--- src/rtl/encoder_8_3_sequential.sv ---
// rtl/encoder_8_3_sequential.sv - registered 8-to-3 encoder with pending-request queue and valid/ack handshake
// Optional macro ROUND_ROBIN_EN: round-robin grant selection instead of fixed highest-index priority.
module encoder_8_3_sequential #(
    parameter int TIMEOUT = 0
) (
    input  logic       clk,
    input  logic       rst_n,
    input  logic       en,
    input  logic [7:0] d,
    input  logic       ack,
    output logic [2:0] i,
    output logic       valid,
    output logic       ovf,
    output logic       tout,
    output logic [3:0] cnt
);

    typedef enum logic {
        IDLE    = 1'b0,
        PRESENT = 1'b1
    } state_t;

    localparam bit         TO_EN   = (TIMEOUT > 0);
    localparam logic [7:0] TO_LAST = 8'(TIMEOUT > 0 ? TIMEOUT - 1 : 0);

    state_t     state_q, state_d;
    logic [7:0] pend_q, pend_d;
    logic [2:0] i_q, i_d;
    logic       valid_q, valid_d;
    logic       ovf_q, ovf_d;
    logic       tout_q, tout_d;
    logic [3:0] cnt_q, cnt_d;
    logic [7:0] tcnt_q, tcnt_d;
    logic [7:0] set_v, clr_v;

    function automatic logic [3:0] popcount(input logic [7:0] p);
        logic [3:0] n;
        n = 4'd0;
        for (int k = 0; k < 8; k++) begin
            n = n + {3'd0, p[k]};
        end
        return n;
    endfunction

`ifdef ROUND_ROBIN_EN
    logic [2:0] ptr_q, ptr_d;

    // Scan offsets downward so the smallest offset from ptr wins.
    function automatic logic [2:0] pick(input logic [7:0] p, input logic [2:0] start);
        logic [2:0] idx;
        logic [2:0] sel;
        sel = start;
        for (int off = 7; off >= 0; off--) begin
            idx = start + 3'(off);
            if (p[idx]) begin
                sel = idx;
            end
        end
        return sel;
    endfunction
`else
    function automatic logic [2:0] pick(input logic [7:0] p);
        logic [2:0] sel;
        sel = 3'd0;
        for (int k = 0; k < 8; k++) begin
            if (p[k]) begin
                sel = 3'(k);
            end
        end
        return sel;
    endfunction
`endif

    always_ff @(posedge clk or negedge rst_n) begin
        if (!rst_n) begin
            state_q <= IDLE;
            pend_q  <= 8'h00;
            i_q     <= 3'd0;
            valid_q <= 1'b0;
            ovf_q   <= 1'b0;
            tout_q  <= 1'b0;
            cnt_q   <= 4'd0;
            tcnt_q  <= 8'd0;
`ifdef ROUND_ROBIN_EN
            ptr_q   <= 3'd0;
`endif
        end else begin
            state_q <= state_d;
            pend_q  <= pend_d;
            i_q     <= i_d;
            valid_q <= valid_d;
            ovf_q   <= ovf_d;
            tout_q  <= tout_d;
            cnt_q   <= cnt_d;
            tcnt_q  <= tcnt_d;
`ifdef ROUND_ROBIN_EN
            ptr_q   <= ptr_d;
`endif
        end
    end

    always_comb begin
        state_d = state_q;
        i_d     = i_q;
        valid_d = valid_q;
        tout_d  = 1'b0;
        tcnt_d  = tcnt_q;
`ifdef ROUND_ROBIN_EN
        ptr_d   = ptr_q;
`endif

        // Set is OR-ed after the clear so a same-cycle re-request keeps the bit.
        set_v  = en ? d : 8'h00;
        clr_v  = (valid_q && ack) ? (8'h01 << i_q) : 8'h00;
        pend_d = (pend_q & ~clr_v) | set_v;
        ovf_d  = |(set_v & pend_q & ~clr_v);
        cnt_d  = popcount(pend_d);

        case (state_q)
            IDLE: begin
                valid_d = 1'b0;
                if (en && (pend_q != 8'h00)) begin
`ifdef ROUND_ROBIN_EN
                    i_d = pick(pend_q, ptr_q);
`else
                    i_d = pick(pend_q);
`endif
                    valid_d = 1'b1;
                    tcnt_d  = 8'd0;
                    state_d = PRESENT;
                end
            end
            PRESENT: begin
                if (ack) begin
                    valid_d = 1'b0;
                    state_d = IDLE;
`ifdef ROUND_ROBIN_EN
                    ptr_d   = i_q + 3'd1;
`endif
                end else if (TO_EN && (tcnt_q == TO_LAST)) begin
                    valid_d = 1'b0;
                    tout_d  = 1'b1;
                    state_d = IDLE;
                end else if (TO_EN) begin
                    tcnt_d = tcnt_q + 8'd1;
                end
            end
            default: begin
                state_d = IDLE;
                valid_d = 1'b0;
            end
        endcase
    end

    assign i     = i_q;
    assign valid = valid_q;
    assign ovf   = ovf_q;
    assign tout  = tout_q;
    assign cnt   = cnt_q;

endmodule

--- config.mk ---
export PLATFORM = ihp-sg13g2
export DESIGN_NAME = encoder_8_3_sequential
export DESIGN_NICKNAME = d
export VERILOG_FILES = /design/src/rtl/encoder_8_3_sequential.sv
export SDC_FILE = /design/constraint.sdc
export NUM_CORES = 1
export LEC_CHECK = 0
export CORE_AREA = 20 20 83 86
export CTS_CLUSTER_SIZE = 6
export DETAILED_ROUTE_END_ITERATION = 6
export DIE_AREA = 0 0 103 106
export DONT_BUFFER_PORTS = 1
export GPL_TIMING_DRIVEN = 0
export PLACE_DENSITY = 0.72
export SYNTH_ARGS = -nofsm -noshare
export SYNTH_HDL_FRONTEND = slang
export SYNTH_SLANG_ARGS = --single-unit
--- constraint.sdc ---
create_clock -name clk -period 2.3 [get_ports clk]
set_clock_uncertainty 0.15 [all_clocks]
set_input_delay 0.46 -clock clk [delete_from_list [all_inputs] [get_ports clk]]
set_output_delay 0.46 -clock clk [all_outputs]
set_load 0.01 [all_outputs]
==> results by group, run 1 <==
Clocking
  – Root Buffer: buf_2
  – Number of gates resized after cts: 0
  – TritonCTS clock tree: done
  – # clock sinks: 18
  – Num CTS Buffers: 5
  – Clock Latency Late Sink: about 0.19 ns
  – CTS clock-pin slew for the worst setup and hold paths: 0.05 ns
  – H-tree Lvls: 2
  – CTS Buffer Depth: 2

Power
  – Leakage: 110.3 nW
  – Pint: 540.5 µW
  – Worst VDD drop: 1852 µV
  – Psw: 144.3 µW
  – Switching part of the total: 21.07%
  – Comb power frac: between 10% and 20%
  – Share of power burned in registers: a little over two thirds
  – Clk pwr share: 16.1%
  – PwrDens: between 300 and 400 nW/µm²
  – Tot Pwr: 684.9 µW

Detailed routing
  – Antenna Violating Nets Remaining: 0
  – DR WL Metal3: approximately 1600 µm
  – Metal4 wire length: 356 µm
  – Post-detailed-route DRC marker count: 0
  – Via count: 1100
  – Metal2 Wirelength: 2122 µm
  – Starting DRT DRC Count: 112
  – DR WL/cell: 25.52 µm
  – DR pass1 iterations: 4
  – Vias per cell: 6.918
  – WL final: 4058 µm

Finish
  – Multi-input gate area in the final layout: 1090 µm²
  – Post-Layout Cell Count: 159
  – Layout cell share with drive strength beyond 1: between 7 and 8%
  – Fin nets: 171
  – Reg area: 881.8 µm²
  – Fillers: 201
  – Antenna cells: 0
  – Layout area overhead: 4.138%

Global routing
  – Metal3 usage: between 7 and 8%
  – Metal4 Use GR: 0.8736%
  – Vias in the first global route: 1059
  – Total GRT Usage: 5.529%
  – Initial antenna violation count: 0
  – Busiest grt layer: Metal2
  – Largest net degree at the start of global routing: 19
  – Congestion Overflow GR: 0
  – Metal2 usage: 15.26%
  – Global-route wire length before repair: approximately 6500 µm

Critical path
  – Worst Path Required: between 2 and 2.5 ns
  – Slowest Stage Delay on Critical Path: 0.22 ns
  – FF-to-FF Start: i[2]$_DFFE_PN0P_
  – CP Launch Type: flip-flop
  – Worst Setup Path Type: flip-flop to flip-flop
  – R2R Path End: cnt[1]$_DFF_PN0_
  – Critical path startpoint: i[2]$_DFFE_PN0P_
  – Critical Path AT: between 2 and 2.5 ns
  – Crit path cell chain: buf_8 -> buf_1 -> or2_1 -> o21ai_1 -> nand2_2 -> xor2_1 -> xor2_1 -> buf_1 -> nor2_2 -> mux2_1 -> nand4_1 -> xnor2_1
  – Crit end category: flip-flop
  – R2r setup slk: 0.12 ns
  – Crit-path max FO: 8
  – Max stage delay cell, worst path: dfrbpq_1
  – Worst Reg-to-Reg Cells: 12

Place
  – RePlAce Congestion: between 0.4 and 0.5
  – DP Wirelength: between 3000 and 4000 µm
  – Dpl ws: 0.01369 ns
  – DP Cell Count: 150
  – Port-buffer cells: 0

STA
  – Measured slew at the worst slew-check pin: 0.2862 ns
  – Pins over their fanout limit: 0
  – Worst hold slack: 0.1725 ns
  – Final slew viol count: 0
  – Fmax: 459.6 MHz
  – Final hold vios: 0
  – Final setup violation count: 0
  – Setup ws final: 0.1241 ns
  – Crit path time final: 2.176 ns
  – TNS Setup: 0 ns
  – Worst slew margin: 88.58%
  – Period utilization: 94.61%

Worst hold path
  – Hold path depth: 2
  – Hold path endpoint: state_q$_DFF_PN0_
  – Worst hold-check path type: flip-flop to flip-flop
  – Worst hold start: state_q$_DFF_PN0_

Floorplanning
  – FP Rows: 16
  – Ports placed on the boundary: 22
  – Starting Density: ~56%
  – Core ar.: 3774 µm²
  – Well tap count: 0
  – Die height: 106 µm
  – Full die area: 10920 µm²
  – Die W: between 100 and 150 µm

Logic synthesis
  – Register bit count reported by yosys: 18
  – Net count after synthesis: 160
  – Unique masters post-synth: 29
  – Syn_area_per_cell: 14.22 µm²
  – Top cell type's share of synthesized area: 41.90%
  – Synthesized instance count: 148
  – Mapped cell area: between 2000 and 2500 µm²
  – Dominant cell type by area after synthesis: dfrbpq_1
  – Synth warn: 1
  – Sequential fraction of the synthesis area: 41.90%
  – Area contributors post-synth: dfrbpq_1 (42%), o21ai_1 (7.3%), a21oi_1 (6.0%)

Outcome
  – Status: complete, no violations

Flow run
  – Number of max-cap violations: 0
==> how the worst max path moves through the flow <==
stage	to	slack, ns	cells after the start
2_1_floorplan	cnt[1]$_DFF_PN0_	0.33	9
3_3_place_gp	cnt[1]$_DFF_PN0_	0.1	9
3_5_place_dp	cnt[1]$_DFF_PN0_	0.01	9
4_1_cts	cnt[1]$_DFF_PN0_	0.13	11
5_1_grt	cnt[1]$_DFF_PN0_	-0.02	12
6_report	cnt[1]$_DFF_PN0_	0.12	12
==> cell usage in the layout, fill, tap and decap left out, types with 2 or more instances in the layout <==
master,n
or2_1,3
nor2_1,10
nor4_1,2
dfrbpq_1,18
nor3_1,2
nand3_1,6
buf_2,6
a21o_1,2
buf_1,5
nand2_1,14
a21oi_1,14
a22oi_1,5
inv_1,14
nand2_2,2
a221oi_1,2
xor2_1,3
nand2b_1,5
o21ai_1,17
xnor2_1,7
nand4_1,6
and2_1,5
nor2b_1,3
==> layout make-up <==
type | count | area share, %
clock inverter | 2 | 0.4967
clock buffer | 5 | 2.070
buffer | 4 | 2.401
sequential | 18 | 40.23
inverter | 13 | 3.311
multi-input combinational | 112 | 49.75
tie | 1 | 0.3311
timing repair buffer | 4 | 1.407
==> power groups by stage <==
stage,logic [mW],clock network [mW],registers [mW]
after global routing,0.104,0.123,0.488
final,0.0908,0.110,0.484
after floorplan,0.0750,0,0.480
after global placement,0.0852,0,0.490
after detailed placement,0.0903,0,0.492
after CTS,0.0904,0.113,0.486
==> flip-flops by register name, summed over array words and instances (netlist names) <==
signal   count
i            3
valid        1
ovf          1
pend_q       8
cnt          4
state_q      1
==> Yosys cell counts, drive strengths merged <==
cell type  instances
and2               5
mux2               1
nand3b             1
tielo              1
nor4               2
and3               1
nand2b             5
nand3              6
a22oi              5
a21oi             14
nor2              11
a21o               2
xnor2              7
nor2b              3
o21ai             17
nor3               2
a221oi             2
nand2             16
xor2               3
nand4              6
buf                4
dfrbpq            18
or2                3
inv               13
==> repair_timing <==
action / CTS / global route
hold endpoints to repair: 0 / 0
hold buffers: 0 / 0
setup buffers: 0 / 2
setup endpoints to repair: 0 / 3
==> layer usage <==
metal   share of wire [%]  vias to the layer above
Metal5                  0                        -
Metal4                8.8                        0
Metal3                 39                       66
Metal2                 52                      490
Metal1                  -                      544
==> stage by stage <==
| stage | instance area [µm²] | util, % |
|---|---|---|
| floorplan | 2105 | - |
| global placement | 2105 | 55.77 |
| detailed placement | 2119 | 56.15 |
| CTS | 2175 | 57.64 |
| global route | 2192 | 58.08 |
| finish | 2192 | 58.08 |
==> kinds of logic (layout without fill, tap and decap cells) <==
| group | after synthesis | in the layout | synth area share (%) |
|---|---|---|---|
| xor+xnor | 10 | 10 | 6.897 |
| flops | 18 | 18 | 41.90 |
| simple gates | 61 | 61 | 25.52 |
| compound gates | 40 | 40 | 18.53 |
| other cells | 1 | 1 | 0.3449 |
| buf+inv | 17 | 28 | 5.949 |
| mux | 1 | 1 | 0.8621 |
==> critical path: cells and delay by family (launching register included) <==
kind                   cells  cell delay, ns
flip-flops                 1            0.22
multiplexers               1            0.14
AO/OA/AOI/OAI              1            0.18
buffers and inverters      3            0.35
XOR/XNOR                   3            0.48
AND/OR/NAND/NOR            4            0.53
No activity file was read; power rests on OpenSTA's default activity.
==> inputs of run 2 (changes only) <==
- ABC_AREA: default -> 1
- PLACE_DENSITY: 0.72 -> 0.7
==> results by group, run 2 <==
Detailed routing
  – Via count: 952
  – DR pass1 iterations: 4
  – Starting DRT DRC Count: 65
  – Vias per cell: 6.222
  – Antenna Violating Nets Remaining: 0
  – WL final: 3531 µm
  – Post-detailed-route DRC marker count: 0
  – DR WL/cell: 23.08 µm

Finish
  – Final core area utilization: 55.10%
  – Max reg flops: 8
  – Layout cell share with drive strength beyond 1: 17.65%
  – Final instance area: 2079 µm²
  – Layout area overhead: 3.150%
  – Most flops, register: pend_q
  – Most frequent cells in the layout: inv_1 (21), nand3_1 (21), nand2_1 (18), dfrbpq_1 (18), nand2_2 (13)
  – Antenna cells: 0
  – Fin nets: about 170

STA
  – Pins over their fanout limit: 0
  – Final slew viol count: 0
  – Final setup violation count: 0
  – Worst slew margin: 90.00%
  – RSZ-0062 raised after global routing: no
  – Setup ws final: 0.3782 ns
  – Fmax: 520.4 MHz
  – Final hold vios: 0
  – Period utilization: 83.55%
  – Measured slew at the worst slew-check pin: 0.2508 ns
  – TNS Setup: 0 ns
  – Crit path time final: 1.922 ns

Logic synthesis
  – Post-synthesis simple-gate area fraction: between 30% and 40%
  – Top cell type's share of synthesized area: 43.75%
  – Dominant cell type by area after synthesis: dfrbpq_1
  – Sequential fraction of the synthesis area: 43.75%
  – Unique masters post-synth: 26
  – Mux cell area share after synthesis: 0.9001%
  – Compound-Gate Fraction of Synth Area: 8.639%
  – Synth warn: 1
  – Synthesized instance count: roughly 150
  – Area contributors post-synth: dfrbpq_1 (44%), nand3_1 (9.5%), nand2_2 (7.0%)
  – XOR/XNOR Fraction of Synth Area: 2.880%
  – Register bit count reported by yosys: 18
  – Largest family of logic cells by synthesized area: simple AND/OR/NAND/NOR gates
  – Net count after synthesis: about 160
  – Ys flop type: dfrbpq_1
  – Syn_area_per_cell: between 10 and 15 µm²
  – Mapped cell area: 2016 µm²
  – Count leader, synth: nand3_1
  – Top cells by count, synth: nand3_1 (21), inv_1 (19), dfrbpq_1 (18), nand2_1 (18), nand2_2 (13)

Clocking
  – Root Buffer: buf_2
  – Clock Latency Late Sink: ~0.19 ns
  – Number of gates resized after cts: 0
  – CTS Hold Bufs: 0
  – CTS Buffer Depth: 2
  – CTS clock-pin slew for the worst setup and hold paths: ~0.05 ns
  – Post-CTS setup buffer count: 0
  – Num CTS Buffers: 5
  – # clock sinks: 18
  – TritonCTS clock tree: done
  – H-tree Lvls: 2

Critical path
  – Crit end category: flip-flop
  – Crit-path max FO: 4
  – Crit path buf inv count: 0
  – CP most frequent cell: nand2_2
  – R2r setup slk: 0.38 ns
  – Max stage delay cell, worst path: dfrbpq_1
  – Slowest Stage Delay on Critical Path: 0.24 ns
  – Worst Setup Path Type: flip-flop to flip-flop
  – CP delay by family, top: simple AND/OR/NAND/NOR gates
  – Crit path cell chain: nand2_2 -> nor2b_2 -> nand2_2 -> nand2_2 -> nand2_2 -> nand2_2 -> nand3_1 -> nand3_1 -> nand3_1 -> and2_1 -> xnor2_1 -> xnor2_1 -> nand3_1 -> nand2_2
  – CP Launch Type: flip-flop
  – Worst Path Required: 2.22 ns
  – Critical Path AT: between 1.5 and 2 ns

Floorplanning
  – Full die area: 10920 µm²
  – Well tap count: 0
  – Ports placed on the boundary: 22
  – Die height: 106 µm
  – FP Rows: 16
  – Core ar.: 3774 µm²
  – Starting Density: 53.41%
  – Die W: 103 µm

Power
  – Worst VDD drop: between 2000 and 2500 µV
  – Tot Pwr: approximately 740 µW
  – PwrDens: 354.4 nW/µm²
  – Leakage: 112.6 nW

Global routing
  – Total GRT Usage: 4.836%
  – Global-route wire length before repair: about 5600 µm
  – Congestion Overflow GR: 0
  – Vias in the first global route: 880
  – Initial antenna violation count: 0
  – Largest net degree at the start of global routing: 19

Place
  – RePlAce Congestion: 0.4729
  – Dpl ws: 0.1758 ns
  – DP Wirelength: approximately 2900 µm
  – Placed Instance Area: roughly 2000 µm²
  – Port-buffer cells: 0

Outcome
  – Status: complete, no violations

Flow run
  – Number of max-cap violations: 0

Worst hold path
  – Worst hold-check path type: flip-flop to flip-flop
run 2: cell types whose count changed in the layout (fill, tap and decap cells not counted), sizes merged, moves of 5 or more:
cell	previous run	this run
nand2	16	31
inv	15	24
a21oi	14	4
buf	13	8
nand4	6	0
nand3	6	21
o21ai	17	8
run 2: layout make-up:
| type | instances | area, µm² |
|---|---|---|
| plain buffers | 2 | 30.84 |
| clock buffers | 5 | 45.36 |
| clock inverters | 2 | 10.89 |
| fillers | 236 | 1695 |
| inverters | 22 | 128.8 |
| multi-input cells | 102 | 967.1 |
| flip-flops and latches | 18 | 881.8 |
| tie cells | 1 | 7.258 |
| repair buffers | 1 | 7.258 |
run 2: worst register-to-register path, stage by stage, from the launching register on:
cell      delay (ns)
dfrbpq_1        0.24
nand2_2         0.09
nor2b_2         0.11
nand2_2         0.09
nand2_2         0.05
nand2_2         0.07
nand2_2         0.05
nand3_1         0.13
nand3_1         0.09
nand3_1         0.14
and2_1          0.13
xnor2_1         0.12
xnor2_1         0.19
nand3_1         0.12
nand2_2         0.05
run 2: final timing paths:
path                                    from             endpoint  cells past startpoint
max                        valid$_DFFE_PN0P_     cnt[2]$_DFF_PN0_                     14
min                        state_q$_DFF_PN0_    state_q$_DFF_PN0_                      2
max reg2reg                valid$_DFFE_PN0P_     cnt[2]$_DFF_PN0_                     14
min reg2reg                state_q$_DFF_PN0_    state_q$_DFF_PN0_                      2
max in group asynchronous              rst_n     i[1]$_DFFE_PN0P_                      0
min in group asynchronous              rst_n  pend_q[0]$_DFF_PN0_                      0
run 2: per-layer routing:
metal   track usage [%]  vias to the layer above  routed length [µm]  share of wire, %
Metal1                -                      498                   -                 -
Metal2            13.70                      418                1886                53
Metal3            6.715                       36                1416                40
Metal4                0                        0                 228               6.5
Metal5                0                        -                   0                 0
run 2: logic make-up (layout without fill, tap and decap cells):
| kind of cell | after synthesis | count (layout) |
|---|---|---|
| buffers and inverters | 24 | 32 |
| DFF | 18 | 18 |
| xor gates and xnor gates | 4 | 4 |
| and+or+nand+nor | 81 | 81 |
| muxes | 1 | 1 |
| other | 1 | 1 |
| AOI/OAI and AO/OA | 16 | 16 |
run 2: stage by stage:
| step | hold WS [ns] | std cells |
|---|---|---|
| floorplan | 0.1365 | 145 |
| global placement | 0.1531 | 145 |
| detailed placement | 0.1684 | 146 |
| CTS | 0.1822 | 153 |
| global route | 0.1934 | 153 |
| finish | 0.1772 | 153 |
run 2: report_power, final:
group	total [mW]	internal, mW	switching (mW)
combinational	0.123	0.0492	0.0742
clock	0.113	0.0458	0.0673
sequential	0.500	0.470	0.0301
==> inputs of run 3 (changes only) <==
- PLACE_DENSITY: 0.7 -> 0.73
- clock period: 2.3 -> 1.65 ns (I/O delays scaled with it)
==> results by group, run 3 (synthesized netlist as in run 2, its figures left out) <==
Clocking
  – CTS Hold Bufs: 0
  – # clock sinks: 18
  – CTS Buffer Depth: 2
  – Root Buffer: buf_2
  – Clock Latency Late Sink: 0.19 ns
  – CTS clock-pin slew for the worst setup and hold paths: around 0.06 ns
  – TritonCTS clock tree: done
  – Num CTS Buffers: 5
  – H-tree Lvls: 2

STA
  – Worst slew margin: around nine tenths
  – Measured slew at the worst slew-check pin: 0.2714 ns
  – Period utilization: 114.4%
  – Final slew viol count: 0
  – RSZ-0062 raised after global routing: yes
  – Setup ws final: -0.2375 ns
  – Final hold vios: 0
  – Worst hold slack: 0.07958 ns
  – Final setup violation count: 5
  – Crit path time final: about 1.9 ns
  – Pins over their fanout limit: 0
  – Fmax: between 500 and 600 MHz

Finish
  – Layout cell share with drive strength beyond 1: 21.11%
  – Most common cell after layout, fill and taps aside: buf_1
  – Reg area: 889.1 µm²
  – Most flops, register: pend_q
  – Layout area overhead: 14.22%
  – Max reg flops: 8
  – Most frequent cells in the layout: buf_1 (26), inv_1 (21), nand3_1 (21)
  – Fin nets: 192
  – Fillers: 218
  – Multi-input gate area in the final layout: approximately 1000 µm²
  – Antenna cells: 0

Detailed routing
  – Antenna Violating Nets Remaining: 0
  – DR WL Metal3: 1486 µm
  – Vias per cell: 6.006
  – WL final: 3987 µm
  – DR pass1 iterations: 4
  – Post-detailed-route DRC marker count: 0
  – Metal4 wire length: 229 µm
  – Starting DRT DRC Count: 66
  – DR WL/cell: 22.15 µm
  – Via count: roughly 1100
  – Metal2 Wirelength: 2271 µm

Floorplanning
  – Full die area: about 11000 µm²
  – Starting Density: around 53%
  – Die W: 103 µm
  – Ports placed on the boundary: 22
  – Core ar.: 3774 µm²
  – FP Rows: 16
  – Well tap count: 0
  – Die height: 106 µm

Critical path
  – FF-to-FF Start: valid$_DFFE_PN0P_
  – Crit path buf inv count: 2
  – Max stage delay cell, worst path: dfrbpq_2
  – Crit end category: flip-flop
  – CP most frequent cell: nand2_2
  – Critical Path AT: 1.81 ns
  – Crit. path cell count: 17
  – Crit-path max FO: 4
  – Critical path startpoint: valid$_DFFE_PN0P_
  – Worst Reg-to-Reg Cells: 17
  – CP Launch Type: flip-flop
  – Worst Setup Path Type: flip-flop to flip-flop
  – Worst Path Required: 1.58 ns
  – R2r setup slk: -0.24 ns
  – Crit path cell chain: nand2_2 -> nor2b_2 -> nand2_2 -> nand2_2 -> nand2_2 -> nand2_2 -> nand3_1 -> buf_1 -> nand3_1 -> nand3_1 -> nand3_1 -> inv_2 -> a21oi_2 -> xnor2_1 -> nand2_2 -> nand2_2 -> nand2_2
  – Slowest Stage Delay on Critical Path: 0.22 ns
  – CP delay by family, top: simple AND/OR/NAND/NOR gates
  – R2R Path End: cnt[2]$_DFF_PN0_

Power
  – Psw: 252.1 µW
  – Switching part of the total: 24.02%
  – Comb power frac: 17.9%
  – Share of power burned in registers: between 60% and 70%
  – Tot Pwr: ~1.0 mW
  – Pint: 797.4 µW
  – Clk pwr share: between 10% and 20%
  – Leakage: 101.4 nW
  – Worst VDD drop: 6453 µV
  – PwrDens: ~460 nW/µm²

Outcome
  – Failing checks: negative setup slack
  – Status: complete, but fails checks

Global routing
  – Largest net degree at the start of global routing: 19
  – Total GRT Usage: 5.366%
  – Vias in the first global route: 1028
  – Congestion Overflow GR: 0
  – Global-route wire length before repair: 6242 µm
  – Initial antenna violation count: 0

Place
  – Dpl ws: -0.3105 ns
  – Port-buffer cells: 0
  – DP Wirelength: 2883 µm
  – RePlAce Congestion: 0.4892

Flow run
  – Number of max-cap violations: 0

Worst hold path
  – Worst hold-check path type: input port to asynchronous set/reset pin
## run 3: layout make-up
type | count | area share [%]
multi-input cells | 102 | 42.63
tie cells | 1 | 0.3152
clock inverters | 2 | 0.4728
inverters | 22 | 5.595
plain buffers | 2 | 1.340
flip-flops and latches | 18 | 38.61
clock buffers | 5 | 1.970
repair buffers | 28 | 9.062
## run 3: repair_timing
action,in CTS,in global routing
setup buffers,27,2
resized for setup,8,3
pin swaps,10,5
endpoints found under the setup margin,4,5
## run 3: worst max path at each step
stage	endpoint	slack, ns
after floorplan	cnt[2]$_DFF_PN0_	-0.1
final	cnt[2]$_DFF_PN0_	-0.24
after global routing	cnt[2]$_DFF_PN0_	-0.35
after CTS	cnt[2]$_DFF_PN0_	-0.19
after detailed placement	cnt[2]$_DFF_PN0_	-0.31
after global placement	cnt[2]$_DFF_PN0_	-0.23
## run 3: power groups by stage
| stage | combinational (mW) | sequential, mW | clock (mW) |
|---|---|---|---|
| after floorplan | 0.143 | 0.695 | 0 |
| after global placement | 0.162 | 0.709 | 0 |
| after global routing | 0.205 | 0.707 | 0.181 |
| after detailed placement | 0.171 | 0.711 | 0 |
| after CTS | 0.181 | 0.705 | 0.165 |
| final | 0.187 | 0.700 | 0.162 |
## run 3: through the flow
step	std cells	TNS [ns]	area, µm²	utilization, %
finish	180	-0.8800	2302	61.01
global placement	145	-0.6628	2016	53.41
floorplan	145	-0.2372	2016	-
global route	180	-1.470	2302	61.01
detailed placement	146	-0.9711	2023	53.61
CTS	180	-0.6947	2297	60.87
## run 3: worst register-to-register path, delay by kind of cell, from the launching register on
| kind | cells | stage delay (ns) |
|---|---|---|
| simple gates | 13 | 1.02 |
| xor+xnor | 1 | 0.18 |
| flops | 1 | 0.22 |
| compound gates | 1 | 0.07 |
| buf+inv | 2 | 0.14 |
## run 3: layer usage
| metal | up-vias | part of all wire (%) | track usage (%) |
|---|---|---|---|
| Metal2 | 490 | 57 | 15.82 |
| Metal4 | 0 | 5.7 | 0.3218 |
| Metal5 | - | 0 | 0 |
| Metal3 | 43 | 37 | 6.781 |
| Metal1 | 548 | - | - |
